### config.mk
export PLATFORM = asap7
export DESIGN_NAME = cnn_ram_loader
export DESIGN_NICKNAME = d
export VERILOG_FILES = /design/src/rtl/cnn_ram_loader.sv
export SDC_FILE = /design/constraint.sdc
export NUM_CORES = 1
export LEC_CHECK = 0
export BUFFER_PORTS_ARGS = -buffer_cell BUFx2_ASAP7_75t_R
export CORE_ASPECT_RATIO = 1.75
export CORE_MARGIN = 1
export CORE_UTILIZATION = 55
export CORNER = TC
export CTS_CLUSTER_SIZE = 40
export DETAILED_ROUTE_END_ITERATION = 16
export HOLD_SLACK_MARGIN = 10.0
export PLACE_DENSITY = 0.8
export SETUP_SLACK_MARGIN = 50.0
export SLEW_MARGIN = 20
export SYNTH_ARGS = -nofsm -noshare
export SYNTH_HDL_FRONTEND = slang
export SYNTH_SLANG_ARGS = --single-unit
### constraint.sdc
# times in ps, capacitances in fF
create_clock -name clk -period 2280 [get_ports clk]
set_clock_uncertainty 10 [all_clocks]
set_input_delay 228 -clock clk [delete_from_list [all_inputs] [get_ports clk]]
set_output_delay 228 -clock clk [all_outputs]
set_load 0.5 [all_outputs]
### src/rtl/cnn_ram_loader.sv
// Packs a 32-bit valid/ready word stream into 128-bit lines for the CNN image RAM, then the weight RAM.
// Write latency 1 cycle after the 4th word of a line; never back-pressures mid-load (in_ready=0 only outside a load).
// Optional feature: LOADER_CHECKSUM_EN builds an XOR checksum of all accepted words.
module cnn_ram_loader #(
    parameter int IMG_DEPTH = 256,
    parameter int WGT_DEPTH = 64,
    parameter int ADDR_W    = 8
) (
    input  logic              clk,
    input  logic              rst,
    input  logic              start,
    input  logic              in_valid,
    input  logic [31:0]       in_data,
    output logic              in_ready,
    output logic              ramImage_we,
    output logic [ADDR_W-1:0] ramImage_addr,
    output logic [127:0]      ramImage_din,
    output logic              ramWeight_we,
    output logic [ADDR_W-1:0] ramWeight_addr,
    output logic [127:0]      ramWeight_din,
    output logic              busy,
    output logic              done,
    output logic [31:0]       checksum
);

    localparam logic [1:0] S_IDLE     = 2'd0;
    localparam logic [1:0] S_LOAD_IMG = 2'd1;
    localparam logic [1:0] S_LOAD_WGT = 2'd2;
    localparam logic [1:0] S_DONE     = 2'd3;

    localparam logic [ADDR_W-1:0] IMG_LAST = ADDR_W'(IMG_DEPTH - 1);
    localparam logic [ADDR_W-1:0] WGT_LAST = ADDR_W'(WGT_DEPTH - 1);

    logic [1:0]        state;
    logic [1:0]        state_nxt;
    logic [1:0]        lane;
    logic [ADDR_W-1:0] img_cnt;
    logic [ADDR_W-1:0] wgt_cnt;
    logic [31:0]       word0;
    logic [31:0]       word1;
    logic [31:0]       word2;
    logic              hs;
    logic              line_end;
    logic [127:0]      line;

    assign in_ready = (state == S_LOAD_IMG) || (state == S_LOAD_WGT);
    assign hs       = in_valid && in_ready;
    assign line_end = hs && (lane == 2'd3);
    assign line     = {in_data, word2, word1, word0};

    always_comb begin
        state_nxt = state;
        case (state)
            S_IDLE:     if (start) state_nxt = S_LOAD_IMG;
            S_LOAD_IMG: if (line_end && img_cnt == IMG_LAST) state_nxt = S_LOAD_WGT;
            S_LOAD_WGT: if (line_end && wgt_cnt == WGT_LAST) state_nxt = S_DONE;
            default:    state_nxt = S_IDLE;
        endcase
    end

    always_ff @(posedge clk or posedge rst) begin
        if (rst) begin
            state          <= S_IDLE;
            lane           <= 2'd0;
            img_cnt        <= '0;
            wgt_cnt        <= '0;
            word0          <= '0;
            word1          <= '0;
            word2          <= '0;
            ramImage_we    <= 1'b0;
            ramImage_addr  <= '0;
            ramImage_din   <= '0;
            ramWeight_we   <= 1'b0;
            ramWeight_addr <= '0;
            ramWeight_din  <= '0;
            busy           <= 1'b0;
            done           <= 1'b0;
        end else begin
            state        <= state_nxt;
            busy         <= (state_nxt == S_LOAD_IMG) || (state_nxt == S_LOAD_WGT);
            ramImage_we  <= 1'b0;
            ramWeight_we <= 1'b0;
            done         <= 1'b0;

            if (state == S_IDLE && start) begin
                lane    <= 2'd0;
                img_cnt <= '0;
                wgt_cnt <= '0;
            end

            // Lane wraps 3->0 on the line-completing word, so each phase starts at lane 0.
            if (hs) begin
                lane <= lane + 2'd1;
                case (lane)
                    2'd0: word0 <= in_data;
                    2'd1: word1 <= in_data;
                    2'd2: word2 <= in_data;
                    default: begin
                        if (state == S_LOAD_IMG) begin
                            ramImage_we   <= 1'b1;
                            ramImage_addr <= img_cnt;
                            ramImage_din  <= line;
                            img_cnt       <= img_cnt + 1'b1;
                        end else begin
                            ramWeight_we   <= 1'b1;
                            ramWeight_addr <= wgt_cnt;
                            ramWeight_din  <= line;
                            wgt_cnt        <= wgt_cnt + 1'b1;
                            done           <= (wgt_cnt == WGT_LAST);
                        end
                    end
                endcase
            end
        end
    end

`ifdef LOADER_CHECKSUM_EN
    logic [31:0] sum_q;

    always_ff @(posedge clk or posedge rst) begin
        if (rst) begin
            sum_q <= '0;
        end else if (state == S_IDLE && start) begin
            sum_q <= '0;
        end else if (hs) begin
            sum_q <= sum_q ^ in_data;
        end
    end

    assign checksum = sum_q;
`else
    assign checksum = 32'h0;
`endif

endmodule
### asap7_excerpts/config.mk
# From asap7/config.mk (excerpt)
# A value set with ?= is a default, which the design's own settings replace.
export DONT_USE_CELLS          = *x1p*_ASAP7* *xp*_ASAP7*
export DONT_USE_CELLS          += SDF* ICG*
export IO_PLACER_H             ?= M4
export IO_PLACER_V             ?= M5
export PLACE_DENSITY ?= 0.60
export MIN_ROUTING_LAYER       ?= M2
export MIN_CLK_ROUTING_LAYER   ?= M4
export MAX_ROUTING_LAYER       ?= M7
### asap7_excerpts/tech.lef
# From asap7/lef/asap7_tech_1x_201209.lef (excerpt)
LAYER M2
  TYPE ROUTING ;
  DIRECTION HORIZONTAL ;
  WIDTH 0.018 ;
  PITCH 0.045 0.036 ;
END M2
LAYER M3
  TYPE ROUTING ;
  DIRECTION VERTICAL ;
  PITCH 0.036 ;
  WIDTH 0.018 ;
END M3
LAYER M4
  TYPE ROUTING ;
  DIRECTION HORIZONTAL ;
  PITCH 0.048 ;
  WIDTH 0.024 ;
END M4
LAYER M5
  TYPE ROUTING ;
  DIRECTION VERTICAL ;
  PITCH 0.048 ;
  WIDTH 0.024 ;
END M5
LAYER M6
  TYPE ROUTING ;
  DIRECTION HORIZONTAL ;
  PITCH 0.064 ;
  WIDTH 0.032 ;
END M6
LAYER M7
  TYPE ROUTING ;
  DIRECTION VERTICAL ;
  PITCH 0.064 ;
  WIDTH 0.032 ;
  TYPE ROUTING ;
  DIRECTION VERTICAL ;
END M7
# From asap7/lef/asap7sc7p5t_28_R_1x_220121a.lef (excerpt)
SITE asap7sc7p5t
  CLASS CORE ;
  SIZE 0.054 BY 0.270 ;
END asap7sc7p5t
### asap7_excerpts/setRC.tcl
# From asap7/setRC.tcl (excerpt)
# kohm/um and fF/um, for estimates until the routed wires are extracted.
set_layer_rc -layer M2 -resistance 4.62311E-02 -capacitance 1.84542E-01
set_layer_rc -layer M3 -resistance 3.63251E-02 -capacitance 1.53955E-01
set_layer_rc -layer M4 -resistance 2.03083E-02 -capacitance 1.89434E-01
set_layer_rc -layer M5 -resistance 1.93005E-02 -capacitance 1.71593E-01
set_layer_rc -layer M6 -resistance 1.18619E-02 -capacitance 1.76146E-01
set_layer_rc -layer M7 -resistance 1.25311E-02 -capacitance 1.47030E-01
set_wire_rc -signal -resistance 3.23151E-02 -capacitance 1.73323E-01
set_wire_rc -clock -resistance 5.13971E-02 -capacitance 1.44549E-01
### asap7_excerpts/cells.lib
/* Excerpt of the cell library that the flow read, with its values unchanged. It holds, for a
   selection of cell families, the type with the most instances after synthesis of the first run.
   Some cells of the worst setup path after synthesis of the first run are included. Some of that
   path's arcs have their delay table, in full. Further tables are examples, with their first few
   index points only. All files have the units and conditions of the first. Other cells, attributes
   and tables are omitted. */
/* asap7/lib/NLDM/asap7sc7p5t_AO_RVT_TT_nldm_211120.lib.gz */
library (asap7sc7p5t_AO_RVT_TT_nldm_211120) {
  delay_model : table_lookup;
  capacitive_load_unit (1,ff);
  leakage_power_unit : "1pW";
  time_unit : "1ps";
  voltage_unit : "1V";
  input_threshold_pct_fall : 50;
  input_threshold_pct_rise : 50;
  nom_temperature : 25;
  nom_voltage : 0.7;
  output_threshold_pct_fall : 50;
  output_threshold_pct_rise : 50;
  slew_lower_threshold_pct_fall : 10;
  slew_lower_threshold_pct_rise : 10;
  slew_upper_threshold_pct_fall : 90;
  slew_upper_threshold_pct_rise : 90;
  operating_conditions (PVT_0P7V_25C) {
    process : 1;
    temperature : 25;
    voltage : 0.7;
  }
  lu_table_template (delay_template_7x7_x1) {
    variable_1 : input_net_transition;
    variable_2 : total_output_net_capacitance;
  }
  cell (AOI21x1_ASAP7_75t_R) {
    area : 0.11664;
    pin (Y) {
      direction : output;
      function : "(!A1 * !B) + (!A2 * !B)";
      timing () {
        related_pin : "A2";
        timing_sense : negative_unate;
        timing_type : combinational;
        cell_rise (delay_template_7x7_x1) {
          index_1 ("5, 10, 20, 40, 80, 160, 320");
          index_2 ("0.36, 0.72, 1.44, 2.88, 5.76, 11.52, 23.04");
          values ( \
            "8.81627, 10.2534, 13.0825, 18.6841, 29.846, 52.1161, 96.6249", \
            "10.205, 11.6247, 14.4887, 20.0967, 31.2791, 53.5571, 98.0454", \
            "12.4691, 14.1163, 17.1697, 22.8172, 33.9947, 56.2696, 100.784", \
            "15.6743, 17.6764, 21.3561, 27.8388, 39.3208, 61.6117, 106.311", \
            "20.0445, 22.7222, 27.3163, 35.4464, 48.9634, 72.4076, 117.14", \
            "26.1347, 29.6034, 35.6474, 46.218, 63.007, 91.2883, 138.723", \
            "35.3782, 39.8761, 47.9934, 61.3944, 83.2175, 118.549, 175.997" \
          );
        }
      }
    }
    pin (A1) {
      direction : input;
      capacitance : 1.11252;
    }
    pin (A2) {
      direction : input;
      capacitance : 0.963289;
    }
    pin (B) {
      direction : input;
      capacitance : 1.13437;
    }
  }
}
/* asap7/lib/NLDM/asap7sc7p5t_INVBUF_RVT_TT_nldm_220122.lib.gz */
library (asap7sc7p5t_INVBUF_RVT_TT_nldm_211120) {
  lu_table_template (delay_template_7x7_x1) {
    variable_1 : input_net_transition;
    variable_2 : total_output_net_capacitance;
  }
  cell (BUFx3_ASAP7_75t_R) {
    area : 0.08748;
    pin (Y) {
      direction : output;
      function : "A";
      timing () {
        related_pin : "A";
        timing_sense : positive_unate;
        timing_type : combinational;
        cell_fall (delay_template_7x7_x1) {
          index_1 ("5, 10, 20, 40, 80, 160, 320");
          index_2 ("1.44, 2.88, 5.76, 11.52, 23.04, 46.08, 92.16");
          values ( \
            "16.6395, 18.8667, 22.6254, 29.2754, 41.9648, 67.0208, 116.975", \
            "18.3329, 20.5664, 24.3236, 30.9962, 43.6936, 68.7655, 118.733", \
            "22.0225, 24.2364, 27.9728, 34.4761, 47.1618, 72.2073, 122.171", \
            "28.2286, 30.5576, 34.4179, 41.1153, 53.6814, 78.6843, 128.637", \
            "36.802, 39.3076, 43.3931, 50.3196, 63.009, 88.0221, 137.98", \
            "48.5232, 51.374, 55.7983, 62.9923, 75.8811, 100.929, 150.946", \
            "64.3952, 67.6884, 72.6856, 80.5673, 93.6845, 118.575, 168.232" \
          );
        }
      }
    }
    pin (A) {
      direction : input;
      capacitance : 0.62959;
    }
  }
}
/* asap7/lib/NLDM/asap7sc7p5t_OA_RVT_TT_nldm_211120.lib.gz */
library (asap7sc7p5t_OA_RVT_TT_nldm_211120) {
  cell (OA21x2_ASAP7_75t_R) {
    area : 0.10206;
    leakage_power () {
      value : 177.822;
    }
    pin (Y) {
      direction : output;
      function : "(A1 * B) + (A2 * B)";
    }
    pin (A1) {
      direction : input;
      capacitance : 0.554684;
    }
    pin (A2) {
      direction : input;
      capacitance : 0.584891;
    }
    pin (B) {
      direction : input;
      capacitance : 0.572654;
    }
  }
}
/* asap7/lib/NLDM/asap7sc7p5t_SEQ_RVT_TT_nldm_220123.lib */
library (asap7sc7p5t_SEQ_RVT_TT_nldm_220123) {
  power_lut_template (passive_power_template_7x1) {
    variable_1 : input_transition_time;
  }
  cell (DFFASRHQNx1_ASAP7_75t_R) {
    area : 0.37908;
    leakage_power () {
      value : 288.555;
    }
    pin (QN) {
      direction : output;
      function : "IQN";
    }
    pin (CLK) {
      direction : input;
      capacitance : 0.462899;
      internal_power () {
        when : "(!D * !RESETN * !SETN * !QN)";
        rise_power (passive_power_template_7x1) {
          index_1 ("5, 10, 20");
          values ( \
            "0.267014, 0.264108, 0.259228" \
          );
        }
      }
    }
    pin (D) {
      direction : input;
      capacitance : 0.561679;
    }
    pin (RESETN) {
      direction : input;
      capacitance : 0.73979;
    }
    pin (SETN) {
      direction : input;
      capacitance : 1.07945;
    }
    ff (IQN,IQNN) {
      clear : "!SETN";
      clocked_on : "CLK";
      next_state : "!D";
      preset : "!RESETN";
    }
  }
}
/* asap7/lib/NLDM/asap7sc7p5t_SIMPLE_RVT_TT_nldm_211120.lib.gz */
library (asap7sc7p5t_SIMPLE_RVT_TT_nldm_211120) {
  cell (NAND2x1_ASAP7_75t_R) {
    area : 0.08748;
    leakage_power () {
      value : 91.2355;
    }
    pin (Y) {
      direction : output;
      function : "(!A) + (!B)";
    }
    pin (A) {
      direction : input;
      capacitance : 0.990183;
    }
    pin (B) {
      direction : input;
      capacitance : 0.990331;
    }
  }
}
# The excerpt's cells in the synthesized netlist of the first run
# synth_cell_usage
cell_type	count	area_um2
DFFASRHQNx1	392	148.599
OA21x2	369	37.660
NAND2x1	305	26.681
BUFx3	40	3.499
AOI21x1	4	0.467
types not in the excerpt (25)	512	32.674
total	1622	249.580

# Slew, load and delay along the worst setup path after synthesis of the first run
# OpenSTA, ideal clock, no wires.
# synth_launch
path_kind	in2reg
input_arrival_ps	228.0
# synth_arcs
cell_type	arc	edge_in_out	in_slew_ps	fanout	load_fF	cell_delay_ps
INVx2	A to Y	rise to fall	0.0	6	3.21	6.9
OR5x1	E to Y	fall to fall	11.3	5	3.42	60.8
BUFx3	A to Y	fall to fall	35.4	10	5.14	32.1
OR5x1	D to Y	fall to fall	16.8	2	1.50	52.0
AOI21x1	A2 to Y	fall to rise	22.3	1	0.56	13.8
# synth_capture
t_arrival_ps	393.7
required_time_ps	2245.4
path_slack_ps	1851.6

==> results summary, run 1 <==
The placed cell count is around 2,500. The final hold slack came out at 48.43 ps. The cell count of the worst reg-to-reg path came out at 9.

The slowest stage of the critical path is the BUFx3_ASAP7_75t_R cell. By area the synthesized netlist is led by DFFASRHQNx1_ASAP7_75t_R, OA21x2_ASAP7_75t_R, NAND2x1_ASAP7_75t_R. The post-route M2 wirelength is 1687 um. The setup path with the least slack is of type in -> reg. Setup repair after global routing left no endpoint under its margin. The number of hold violations in the final report came to 0. The detailed placer's ending HPWL came out at 3808 um. Counting along the longest clock path gives a buffer depth of 3. The leakage power of the design came out at 202.7 nW. The congestion estimate from routability-driven global placement came to 0.5601. The data required time of the critical path is 2339 ps. The worst-case register-to-register setup slack came out at 1652 ps. The global-route wire length before repair is approximately 8000 um. The internal portion of the total power is 0.4931 mW. In this run the critical register-to-register path is launched from state[1]$_DFF_PP0_.

Fill cells in the final layout number roughly 2,300. For this design the ratio of total power to cell area is 2404 mW/mm^2. The row count is 104. For this block, the via count after detailed routing is around 16,000. In this run the clock root is driven by a BUFx8_ASAP7_75t_R. The number of remaining DRC errors is 0.

For this run, the top clock speed supported by timing is 1422 MHz. Setup violations remaining at the end of the flow were counted as 0. The arrival time at the worst endpoint came out at 763 ps. The number of iterations in the first detailed-routing pass came out at 4. The full die area is between 500 and 600 um^2. The clock input transition at the sequential cells of the worst setup and hold paths came out at 20 ps. The count of nets left with antenna violations once routing finished came out at 0.

The count of maximum capacitance violations came out at 0. Ranked by instance count, the synthesized netlist is headed by DFFASRHQNx1_ASAP7_75t_R, OA21x2_ASAP7_75t_R, NAND2x1_ASAP7_75t_R, INVx1_ASAP7_75t_R, OR2x2_ASAP7_75t_R. The number of resized instances in the post-cts repair step came out at 0. The net switching share of the total power is 0.3114. The net switching power came out at 0.2231 mW.

The routed design uses between 2000 and 3000 um of M3 wire. The top-level I/O count is between 300 and 400. The number of global-route vias before repair came out at about 15,000. The leading area contributor after synthesis is DFFASRHQNx1_ASAP7_75t_R.

The count of mapped cells out of synthesis is roughly 1,600. The number of setup buffers added after CTS is 0. The via density per instance is 6.533. The number of standard cells in the layout, taps in and fillers out came out at 2,500. The path with the worst hold slack has its endpoint at ramWeight_addr[0]$_DFFE_PP0P_. The post-layout minimum cycle time is 703.1 ps. The count of input and output buffers came out at 312.

The number of H-tree levels is 1. The post-route clock period utilization is 0.3084. 0 antenna diodes ended up in the layout.

The global route total overflow came out at 0. The utilization after layout is 0.6618. On the worst path, the slowest cell contributes a delay of 106 ps.

The flow ran to the end, and the final reports show no timing, DRC or antenna violations. The worst min-delay path class is reg -> reg. For this run, the leading register cell type out of synthesis is DFFASRHQNx1_ASAP7_75t_R. In this run the cell area of the synthesized design comes to 249.6 um^2. Entering global routing, the biggest net connects 180 pins. The final layout contains routed wiring with a total length of around 5400 um. The clock insertion delay at the later pin of the skew report came out at 97 ps. The number of CTS-inserted buffers is 19. The worst hold path begins at ramWeight_addr[0]$_DFFE_PP0P_.

Of the total power, combinational logic draws 0.332. The async set-reset flop share out of synthesis came out at 1.000. A synthesized cell averages 0.1539 um^2. Counting flops and latches in the post-synthesis netlist gives 392. The routed design uses 679 um of M4 wire.

The post-layout worst setup margin is 1577 ps. The proportion of netlist area held by the largest area contributor came out at 0.5954. For the final routed database, the setup TNS stands at 0 ps.

The initial utilization of the core area, before any placement, comes to 0.5542. TritonCTS built the clock tree. The worst setup path is captured at a register. The number of max-slew violations in the final report came out at 0. The maximum resistive drop on vdd is 1611 uV. In this run the worst path has a maximum fanout of 71. STA classifies the critical path startpoint as an input port. The overall die width is 18.10 um.

The area of the core is 450.3 um^2. The slew at the pin closest to its max-slew limit is 260.7 ps. The yosys synthesis warning count is 1. The net count of the finished layout is 2,316. The share of the Yosys chip area taken by registers is 0.5954. The number of instances on the worst hold path is 1. The total clock sinks is between 300 and 400. The layout overhead on the synthesized area is 19.41%. The count of cell types in the netlist came out at 30.

The total area of multi-input combinational cells is around 77 um^2. The share of final-layout standard cells stronger than drive strength 1 is 0.3569. The post-cts hold buffer count came out at 0.

The relative max-transition margin came out at 0.1852. The endpoint of the worst register-to-register path is ramImage_din[41]$_DFFE_PP0P_. The aggregate global-route resource usage is 0.1166. The most common cell in the synthesized netlist is DFFASRHQNx1_ASAP7_75t_R. The critical path goes through BUFx2 -> INVx2 -> OR5x1 -> BUFx3 -> INVx8 -> BUFx24 -> BUFx24 -> BUFx3 -> OA21x2. The first routing iteration left between 300 and 400 violations. The share of total power in the clock network came out at 0.186. The share of total power dissipated in sequential elements is 0.481.

The mean routed wirelength per cell is 2.159 um. Before CTS, the worst setup slack after placement is 1552 ps. The floorplan die height came out at 30.18 um.

The sequential cell area is 148.6 um^2.
## through the flow
stage,instance area [um^2],power [mW]
final,298.0,0.7163
after global routing,298.0,0.7398
after CTS,296.4,0.7176
after detailed placement,288.9,0.5861
after global placement,288.0,0.5818
after floorplan,268.0,0.5168
## metal layers
layer | part of all wire | vias up | track usage
M3 | 0.53 | 1197 | 0.2575
M4 | 0.13 | 179 | 0.03560
M1 | - | 5806 | -
M2 | 0.31 | 9150 | 0.2504
M7 | 0 | - | 0
M5 | 0.035 | 0 | 0.02581
M6 | 0 | 0 | 0
## sequential cells by signal, summed over array words and instances, names as in the netlist, 2 cells and up
| signal | flops |
|---|---|
| ramImage_din | 128 |
| ramWeight_din | 128 |
| word0 | 32 |
| word1 | 32 |
| word2 | 32 |
| img_cnt | 8 |
| ramImage_addr | 8 |
| ramWeight_addr | 8 |
| wgt_cnt | 8 |
| lane | 2 |
| state | 2 |
## worst max path at each step
stage	startpoint	end	slack, ps	depth (start not counted)
floorplan	rst	busy$_DFF_PP0_	951	1
global route	in_valid	ramImage_din[78]$_DFFE_PP0P_	1566	9
detailed placement	in_valid	img_cnt[0]$_DFF_PP0_	1552	8
CTS	in_valid	img_cnt[0]$_DFF_PP0_	1640	8
global placement	in_valid	img_cnt[0]$_DFF_PP0_	1557	8
finish	in_valid	ramImage_din[44]$_DFFE_PP0P_	1577	9
## cell usage in the layout, fill, tap and decap left out, types with 6 or more instances in the layout
master | netlist | layout
BUFx8_ASAP7_75t_R | 0 | 8
BUFx2_ASAP7_75t_R | 53 | 313
TIEHIx1_ASAP7_75t_R | 1 | 392
BUFx3_ASAP7_75t_R | 40 | 8
AND3x1_ASAP7_75t_R | 8 | 8
OR2x2_ASAP7_75t_R | 70 | 70
INVx1_ASAP7_75t_R | 296 | 295
OR3x1_ASAP7_75t_R | 10 | 10
OR4x1_ASAP7_75t_R | 6 | 6
AO21x1_ASAP7_75t_R | 9 | 9
OA21x2_ASAP7_75t_R | 369 | 369
NAND2x1_ASAP7_75t_R | 305 | 305
NOR2x1_ASAP7_75t_R | 6 | 6
TIELOx1_ASAP7_75t_R | 1 | 32
BUFx16f_ASAP7_75t_R | 0 | 16
DFFASRHQNx1_ASAP7_75t_R | 392 | 392
## critical path: cells and delay by family
kind / cells / cell delay (ps)
buf+inv: 7 / 345
simple gates: 1 / 49
compound gates: 1 / 47
## logic make-up after synthesis
logic type             synth area share
AND/OR/NAND/NOR                  0.1484
buffers and inverters           0.09399
AO/OA/AOI/OAI                    0.1612
flip-flops                       0.5954
other                         0.0003505
XOR/XNOR                      0.0006426
## power by group through the flow
stage | registers (mW) | logic (mW) | clock network (mW)
2_1_floorplan | 0.347 | 0.170 | 0
3_5_place_dp | 0.350 | 0.236 | 0
5_1_grt | 0.348 | 0.251 | 0.140
6_report | 0.345 | 0.238 | 0.133
3_3_place_gp | 0.349 | 0.233 | 0
4_1_cts | 0.345 | 0.238 | 0.134
## cell type report
type                    instances  share of cell area
clock buffers                  27             0.02353
clock inverters                 6            0.001859
inverters                     301             0.04515
multi-input cells             812              0.2598
flip-flops and latches        392              0.4986
well taps                     208             0.02035
tie cells                     424             0.06223
repair buffers                330             0.08845
Note: power is estimated with default switching activity, not from simulation.
==> inputs of run 2 (changes only) <==
- clock period: 2280 -> 670 ps (I/O delays scaled with it)
==> results summary, run 2 (synthesis results as in run 1) <==
The delay of the slowest cell on the worst path is 74 ps (-32 ps). The number of remaining DRC errors is 0 (unchanged). The power per cell area came out at 8138 mW/mm^2 (+240%). The maximum buffer depth of the clock tree is 3 (unchanged). The number of antenna diodes was 0 (unchanged). The clock input transition at the sequential cells of the worst setup and hold paths came out at 20 ps (about the same).

The fmax is 2191 MHz. The post-route clock period utilization is 0.6813. The net switching power came out at 0.7598 mW (+240%). The wire length on M3 came to 2821 um (-0.70%).

Setup repair after global routing left no endpoint under its margin. The total wire length is 5418 um (+0.39%). The critical path starts at state[0]$_DFF_PP0_.

The area of the core came out at 450.3 um^2 (unchanged). The overall die width is 18.10 um (unchanged). The clock insertion delay at the later pin of the skew report was 89 ps (-8 ps).

The effective utilization at floorplan came to 0.5542 (unchanged). The net count of the finished layout came out at 2,352 (+1.6%). The worst register-to-register path ends at ramWeight_din[63]$_DFFE_PP0P_. The number of routed nets with antenna violations is 0 (unchanged).

The buffer cell driving the clock tree root is BUFx8_ASAP7_75t_R. The aggregate global-route resource usage came out at 0.1188 (+0.002211). The launch point of the worst reg-to-reg path is state[0]$_DFF_PP0_.

The startpoint identified for the worst hold timing path is in_data[24]. The internal cell power is 1.680 mW (+240%). The number of max-slew violations in the final report came to 0 (unchanged). The summed negative setup slack over all endpoints was 0 ps (unchanged).

The number of resized instances in the post-cts repair step is 0 (unchanged). The maximum resistive drop on vdd came out at 4205 uV (+160%). The total area of multi-input combinational cells is 77.43 um^2 (unchanged). The relative contribution of sequential cells to total power was 0.480 (about the same). STA classifies the critical path startpoint as a register. The slew at the pin closest to its max-slew limit is 228.3 ps (-32.39 ps). The flow ran to the end, and the final reports show no timing, DRC or antenna violations. In the layout the commonest cells are DFFASRHQNx1_ASAP7_75t_R, TIEHIx1_ASAP7_75t_R, OA21x2_ASAP7_75t_R. TritonCTS built the clock tree. The number of filler instances in the final layout is 2,312 (+1.7%). By instance count, the cell type seen most on the critical path is BUFx24_ASAP7_75t_R. The total length of routed M4 wires came out at 698 um (+2.8%). The number of H-tree levels came out at 1 (unchanged). The data required time of the critical path is 726 ps (-1614 ps). The net switching share of the total power is 0.3113 (about the same).

The number of design-rule violations left by the first detailed-router iteration came to 343 (-11%). The number of global-route vias before repair is 15,170 (+2.3%). The via density per instance came to 6.482 (-0.77%).

The floorplan die height came out at 30.18 um (unchanged). The logic depth of the worst setup path including buffers is 7 (-2). The critical path goes through INVx2 -> OR5x1 -> INVx8 -> BUFx24 -> BUFx24 -> BUFx6f -> OA21x2. The final design instance area without fill is 299.9 um^2 (+0.62%). The top-level I/O count came out at 345 (unchanged). The combinational fraction of design power is 0.332 (about the same).

The maximum number of pins on one net before global-route repair is 141 (-22%). STA classifies the critical path endpoint as a register. The post-route M2 wirelength came out at 1733 um (+2.7%). The count of endpoints failing setup in the final report is 0 (unchanged).

The count of input and output buffers is 312 (unchanged). The post-layout minimum cycle time is 456.5 ps. The number of buffers and inverters on the critical path is 5 (-2). The share of total power in the clock network is 0.187 (about the same). The routability congestion estimate is 0.5663 (+1.1%). The capturing instance or port of the critical path is ramWeight_din[63]$_DFFE_PP0P_.

The largest individual stage delay along the critical path comes from the cell DFFASRHQNx1_ASAP7_75t_R. The cell count of the worst reg-to-reg path came to 7 (-2). The detailed placer's ending HPWL was 3823 um (+0.40%). The number of CTS-inserted buffers was 19 (unchanged). The global route total overflow came out at 0 (unchanged). The relative max-transition margin is 0.2864 (+0.1012).

The total clock sinks is 392 (unchanged). The layout overhead on the synthesized area came out at 20.15%. The placed standard-cell area came out at 288.8 um^2 (about the same). The arrival time at the worst endpoint came out at 512 ps (-250 ps). The largest registers in the layout are ramImage_din (128), ramWeight_din (128).

The global-route wire length before repair came to 8287 um (+1.6%). The row count came to 104 (unchanged). The number of iterations in the first detailed-routing pass is 4 (unchanged). The number of hold violations in the final report came out at 0 (unchanged). The worst min-delay path class is in -> reg. The total via count after detailed routing is 16,440 (+0.66%). The share of final-layout standard cells stronger than drive strength 1 came out at 0.3668 (+0.009945). The sequential cell area is 148.6 um^2 (unchanged). The mean routed wirelength per cell came to 2.136 um (-1.0%). The worst setup path is of the reg -> reg kind.

The full die area is 546.3 um^2 (unchanged). The largest fanout on the critical path came out at 55 (-23%). The count of maximum capacitance violations is 0 (unchanged).

On the critical path the largest part of the delay comes from buffers and inverters. The worst-case register-to-register setup slack is 214 ps (-1439 ps). The leakage power of the design came out at 203.2 nW (+0.26%).
-- run 2: cell types whose count changed in the layout (fill, tap and decap cells not counted) --
cell | previous run | this run
BUFx10_ASAP7_75t_R | 2 | 3
INVx3_ASAP7_75t_R | 3 | 2
BUFx2_ASAP7_75t_R | 313 | 347
BUFx6f_ASAP7_75t_R | 5 | 7
INVx4_ASAP7_75t_R | 2 | 3
BUFx3_ASAP7_75t_R | 8 | 10
BUFx24_ASAP7_75t_R | 5 | 2
-- run 2: cell type report --
| class | instances | area share |
|---|---|---|
| clock inverters | 6 | 0.001702 |
| multi-input cells | 812 | 0.2582 |
| tie cells | 424 | 0.06184 |
| well taps | 208 | 0.02023 |
| repair buffers | 366 | 0.09359 |
| inverters | 301 | 0.04507 |
| clock buffers | 27 | 0.02382 |
| flip-flops and latches | 392 | 0.4955 |
-- run 2: worst min-delay path by stage --
stage	endpoint	slack (ps)	cells after the start
after floorplan	ramImage_addr[0]$_DFFE_PP0P_	46	1
after global placement	ramImage_addr[0]$_DFFE_PP0P_	48	1
after detailed placement	ramImage_addr[0]$_DFFE_PP0P_	49	1
after CTS	word2[12]$_DFFE_PP0P_	13	3
after global routing	word0[22]$_DFFE_PP0P_	10	3
final	word0[24]$_DFFE_PP0P_	15	3
-- run 2: through the flow --
step                  util  hold WS [ps]  cells  power (mW)  setup slack [ps]
global placement    0.6413         48.30   2466       1.983             256.7
detailed placement  0.6413         48.72   2466       1.996             252.2
finish              0.6659         14.84   2536       2.441             213.5
CTS                 0.6639         12.62   2534       2.449             266.7
floorplan                -         46.03   2044       1.749             55.19
global route        0.6659         10.24   2536       2.517             213.3
-- run 2: power by group through the flow --
| stage | logic, mW | registers, mW | clock network [mW] |
|---|---|---|---|
| floorplan | 0.579 | 1.17 | 0 |
| global placement | 0.795 | 1.19 | 0 |
| detailed placement | 0.806 | 1.19 | 0 |
| CTS | 0.815 | 1.17 | 0.460 |
| global route | 0.855 | 1.19 | 0.477 |
| finish | 0.811 | 1.17 | 0.457 |
-- run 2: worst reg2reg max path, stage delays in order, from the launching register on --
cell                     delay [ps]
DFFASRHQNx1_ASAP7_75t_R          74
INVx2_ASAP7_75t_R                20
OR5x1_ASAP7_75t_R                69
INVx8_ASAP7_75t_R                29
BUFx24_ASAP7_75t_R               45
BUFx24_ASAP7_75t_R               68
BUFx6f_ASAP7_75t_R               82
OA21x2_ASAP7_75t_R               37
-- run 2: routing by layer --
layer,up-vias,GRT usage,part of all wire
M6,0,0,0
M3,1208,0.2587,0.52
M5,0,0.02361,0.030
M4,165,0.03336,0.13
M2,9188,0.2656,0.32
M7,-,0,0
M1,5878,-,-
-- run 2: what timing repair did --
action / in CTS / in global routing
setup buffers: 0 / 0
hold endpoints to repair: 193 / 0
setup endpoints to repair: 0 / 0
hold buffers: 35 / 0
==> inputs of run 3 (changes only) <==
- CORE_UTILIZATION: 55 -> 51
- PLACE_DENSITY: 0.8 -> 0.78
- clock period: 670 -> 400 ps (I/O delays scaled with it)
==> results summary, run 3 (synthesis results as in run 1) <==
The run finished with clean final reports. The commonest non-fill, non-tap cell in the layout is BUFx2_ASAP7_75t_R. The aggregate global-route resource usage came out at 0.1195 (+0.0006831). The worst setup path is captured at a register. The full die area is 585.3 um^2 (+7.1%).

The CTS tree is built. The power after layout was 4.139 mW (+70%). The fmax is 2670 MHz (+22%). The number of design-rule violations left by the first detailed-router iteration was 420 (+22%).

The number of global-route vias before repair came out at 15,700 (+3.5%). The number of iterations in the first detailed-routing pass is 6 (+2). The detailed placer's ending HPWL is 4062 um (+6.3%). The worst setup path is launched from a register.

The number of standard cells in the layout, taps in and fillers out came out at 2,642 (+4.2%). The count of maximum capacitance violations is 0 (unchanged). The via density per instance is 6.487 (about the same). The floorplan die height came to 31.26 um (+3.6%).

The overall die width is 18.72 um (+3.4%). The routability congestion estimate is 0.5727 (+1.1%). The post-layout minimum cycle time came out at 374.5 ps (-81.98 ps). The mean routed wirelength per cell came out at 2.224 um (+4.1%). The total wire length is 5876 um (+8.5%). Setup repair after global routing could not meet its margin everywhere. The top-level I/O count came out at 345 (unchanged).

The count of endpoints failing setup in the final report is 0 (unchanged). In this run the worst setup path begins at state[0]$_DFF_PP0_. The worst setup slack before clock tree synthesis is 50.88 ps (-201.4 ps). The power per cell area is 13,420 mW/mm^2 (+65%). The arrival time at the worst endpoint came to 433 ps (-79 ps). The data required time of the critical path came to 458 ps (-267 ps).

The critical path is of the reg -> reg type. The post-route M2 wirelength is 1707 um (-1.5%). The number of antenna diodes came out at 0 (unchanged). The clock input transition at the sequential cells of the worst setup and hold paths was 29 ps (+9 ps). The number of max-slew violations in the final report is 0 (unchanged). The top cell types in the final layout, fill and taps aside, are BUFx2_ASAP7_75t_R, DFFASRHQNx1_ASAP7_75t_R, TIEHIx1_ASAP7_75t_R. In this run the worst hold path is classified as in -> reg. The clock insertion delay at the later pin of the skew report came out at 89 ps (about the same). The effective utilization at floorplan is 0.5129 (-0.04125). The launch point of the worst reg-to-reg path is state[0]$_DFF_PP0_. The number of hold violations in the final report is 0 (unchanged). The slew at the pin closest to its max-slew limit was 189.5 ps (-38.90 ps). The post-route clock period utilization is 0.9363 (+0.2549). The number of remaining DRC errors is 0 (unchanged). The global route total overflow is 0 (unchanged). The total length of routed M4 wires is 708 um (+1.4%). The leakage power of the design came out at 212.1 nW (+4.3%). The maximum resistive drop on vdd is 9807 uV (+130%). The worst hold path begins at in_data[11]. The row count is 108 (+3.8%).

The summed negative setup slack over all endpoints is 0 ps (unchanged). The count of input and output buffers came to 312 (unchanged). The utilization after layout was 0.6337 (-0.03215).

The area of the core came out at 486.6 um^2 (+8.0%). The share of final-layout standard cells stronger than drive strength 1 is 0.3945 (+0.02764). The largest registers in the layout are ramImage_din (128), ramWeight_din (128). The number of CTS-inserted buffers came out at 19 (unchanged). The number of H-tree levels is 1 (unchanged).

The maximum number of pins on one net before global-route repair is 66 (-53%). The number of routed nets with antenna violations came out at 0 (unchanged). The maximum buffer depth of the clock tree came out at 3 (unchanged). The area growth from synthesis to layout is 23.55%. The post-layout worst setup margin is 25.49 ps (-188.0 ps). The largest fanout on the critical path came out at 64 (+16%). The global-route wire length before repair was 8773 um (+5.9%). The total via count after detailed routing came out at 17,140 (+4.3%). The total clock sinks is 392 (unchanged).

In this run the clock root is driven by a BUFx8_ASAP7_75t_R. The relative max-transition margin came out at 0.4080 (+0.1216). The placed cell count came out at 2,488 (+0.89%). The wire length on M3 is 3278 um (+16%). The net count of the finished layout is 2,450 (+4.2%).
-- run 3: cell count changes in the layout (fill, tap and decap cells not counted), moves of 2 or more --
cell,delta
BUFx2_ASAP7_75t_R,+83
BUFx24_ASAP7_75t_R,-2
BUFx3_ASAP7_75t_R,+6
BUFx6f_ASAP7_75t_R,+7
INVx4_ASAP7_75t_R,-3
NAND2x1_ASAP7_75t_R,-5
NAND2x2_ASAP7_75t_R,+5
-- run 3: metrics by stage --
step                      hold slack (ps)  cell area [um^2]
final                               7.272             308.4
after global routing                10.05             308.4
after CTS                           10.15             306.9
after detailed placement            48.12             290.8
after global placement              48.10             290.8
after floorplan                     40.67             268.1
-- run 3: timing repair --
action | 4_1_cts | 5_1_grt
pin swaps | 0 | 1
resized for setup | 2 | 8
setup endpoints to repair | 1 | 37
cloned | 0 | 0
setup buffers | 0 | 2
hold endpoints to repair | 276 | 7
hold buffers | 112 | 5
-- run 3: layer usage --
metal	vias to the layer above	GRT usage	part of all wire
M1	6074	-	-
M2	9542	0.2401	0.29
M3	1325	0.2806	0.56
M4	198	0.03557	0.12
M5	0	0.02248	0.031
M6	0	0	0
M7	-	0	0
-- run 3: final cells by class --
type	count	area, um^2
fill	2378	178.2
sequential	392	148.6
multi-input combinational	812	77.73
timing repair buffer	464	35.76
tie	424	18.55
inverter	301	13.56
clock buffer	27	7.042
tap	216	6.299
clock inverter	6	0.8165
-- run 3: path summary, 6_finish.rpt --
| path | to | slack (ps) | cells past startpoint |
|---|---|---|---|
| hold reg to reg | ramImage_addr[0]$_DFFE_PP0P_ | 48 | 1 |
| hold / removal | word0[11]$_DFFE_PP0P_ | 7 | 4 |
| max in group asynchronous | ramWeight_din[0]$_DFFE_PP0P_ | 222 | 8 |
| setup / recovery | word2[6]$_DFFE_PP0P_ | 25 | 6 |
| min in group asynchronous | ramWeight_din[120]$_DFFE_PP0P_ | 11 | 5 |
| setup reg to reg | word2[6]$_DFFE_PP0P_ | 25 | 6 |
-- run 3: critical path: stages (launching register included) --
cell,delay (ps)
DFFASRHQNx1_ASAP7_75t_R,76
XNOR2x2_ASAP7_75t_R,49
OR4x1_ASAP7_75t_R,44
BUFx8_ASAP7_75t_R,39
NAND2x1_ASAP7_75t_R,34
OA21x2_ASAP7_75t_R,27
BUFx2_ASAP7_75t_R,19
-- run 3: report_power, final --
part	leakage, nW	internal [mW]	total, mW	switching (mW)
Sequential	73.1	1.68	1.96	0.274
Clock	11.6	0.377	0.772	0.395
Combinational	127	0.784	1.41	0.625
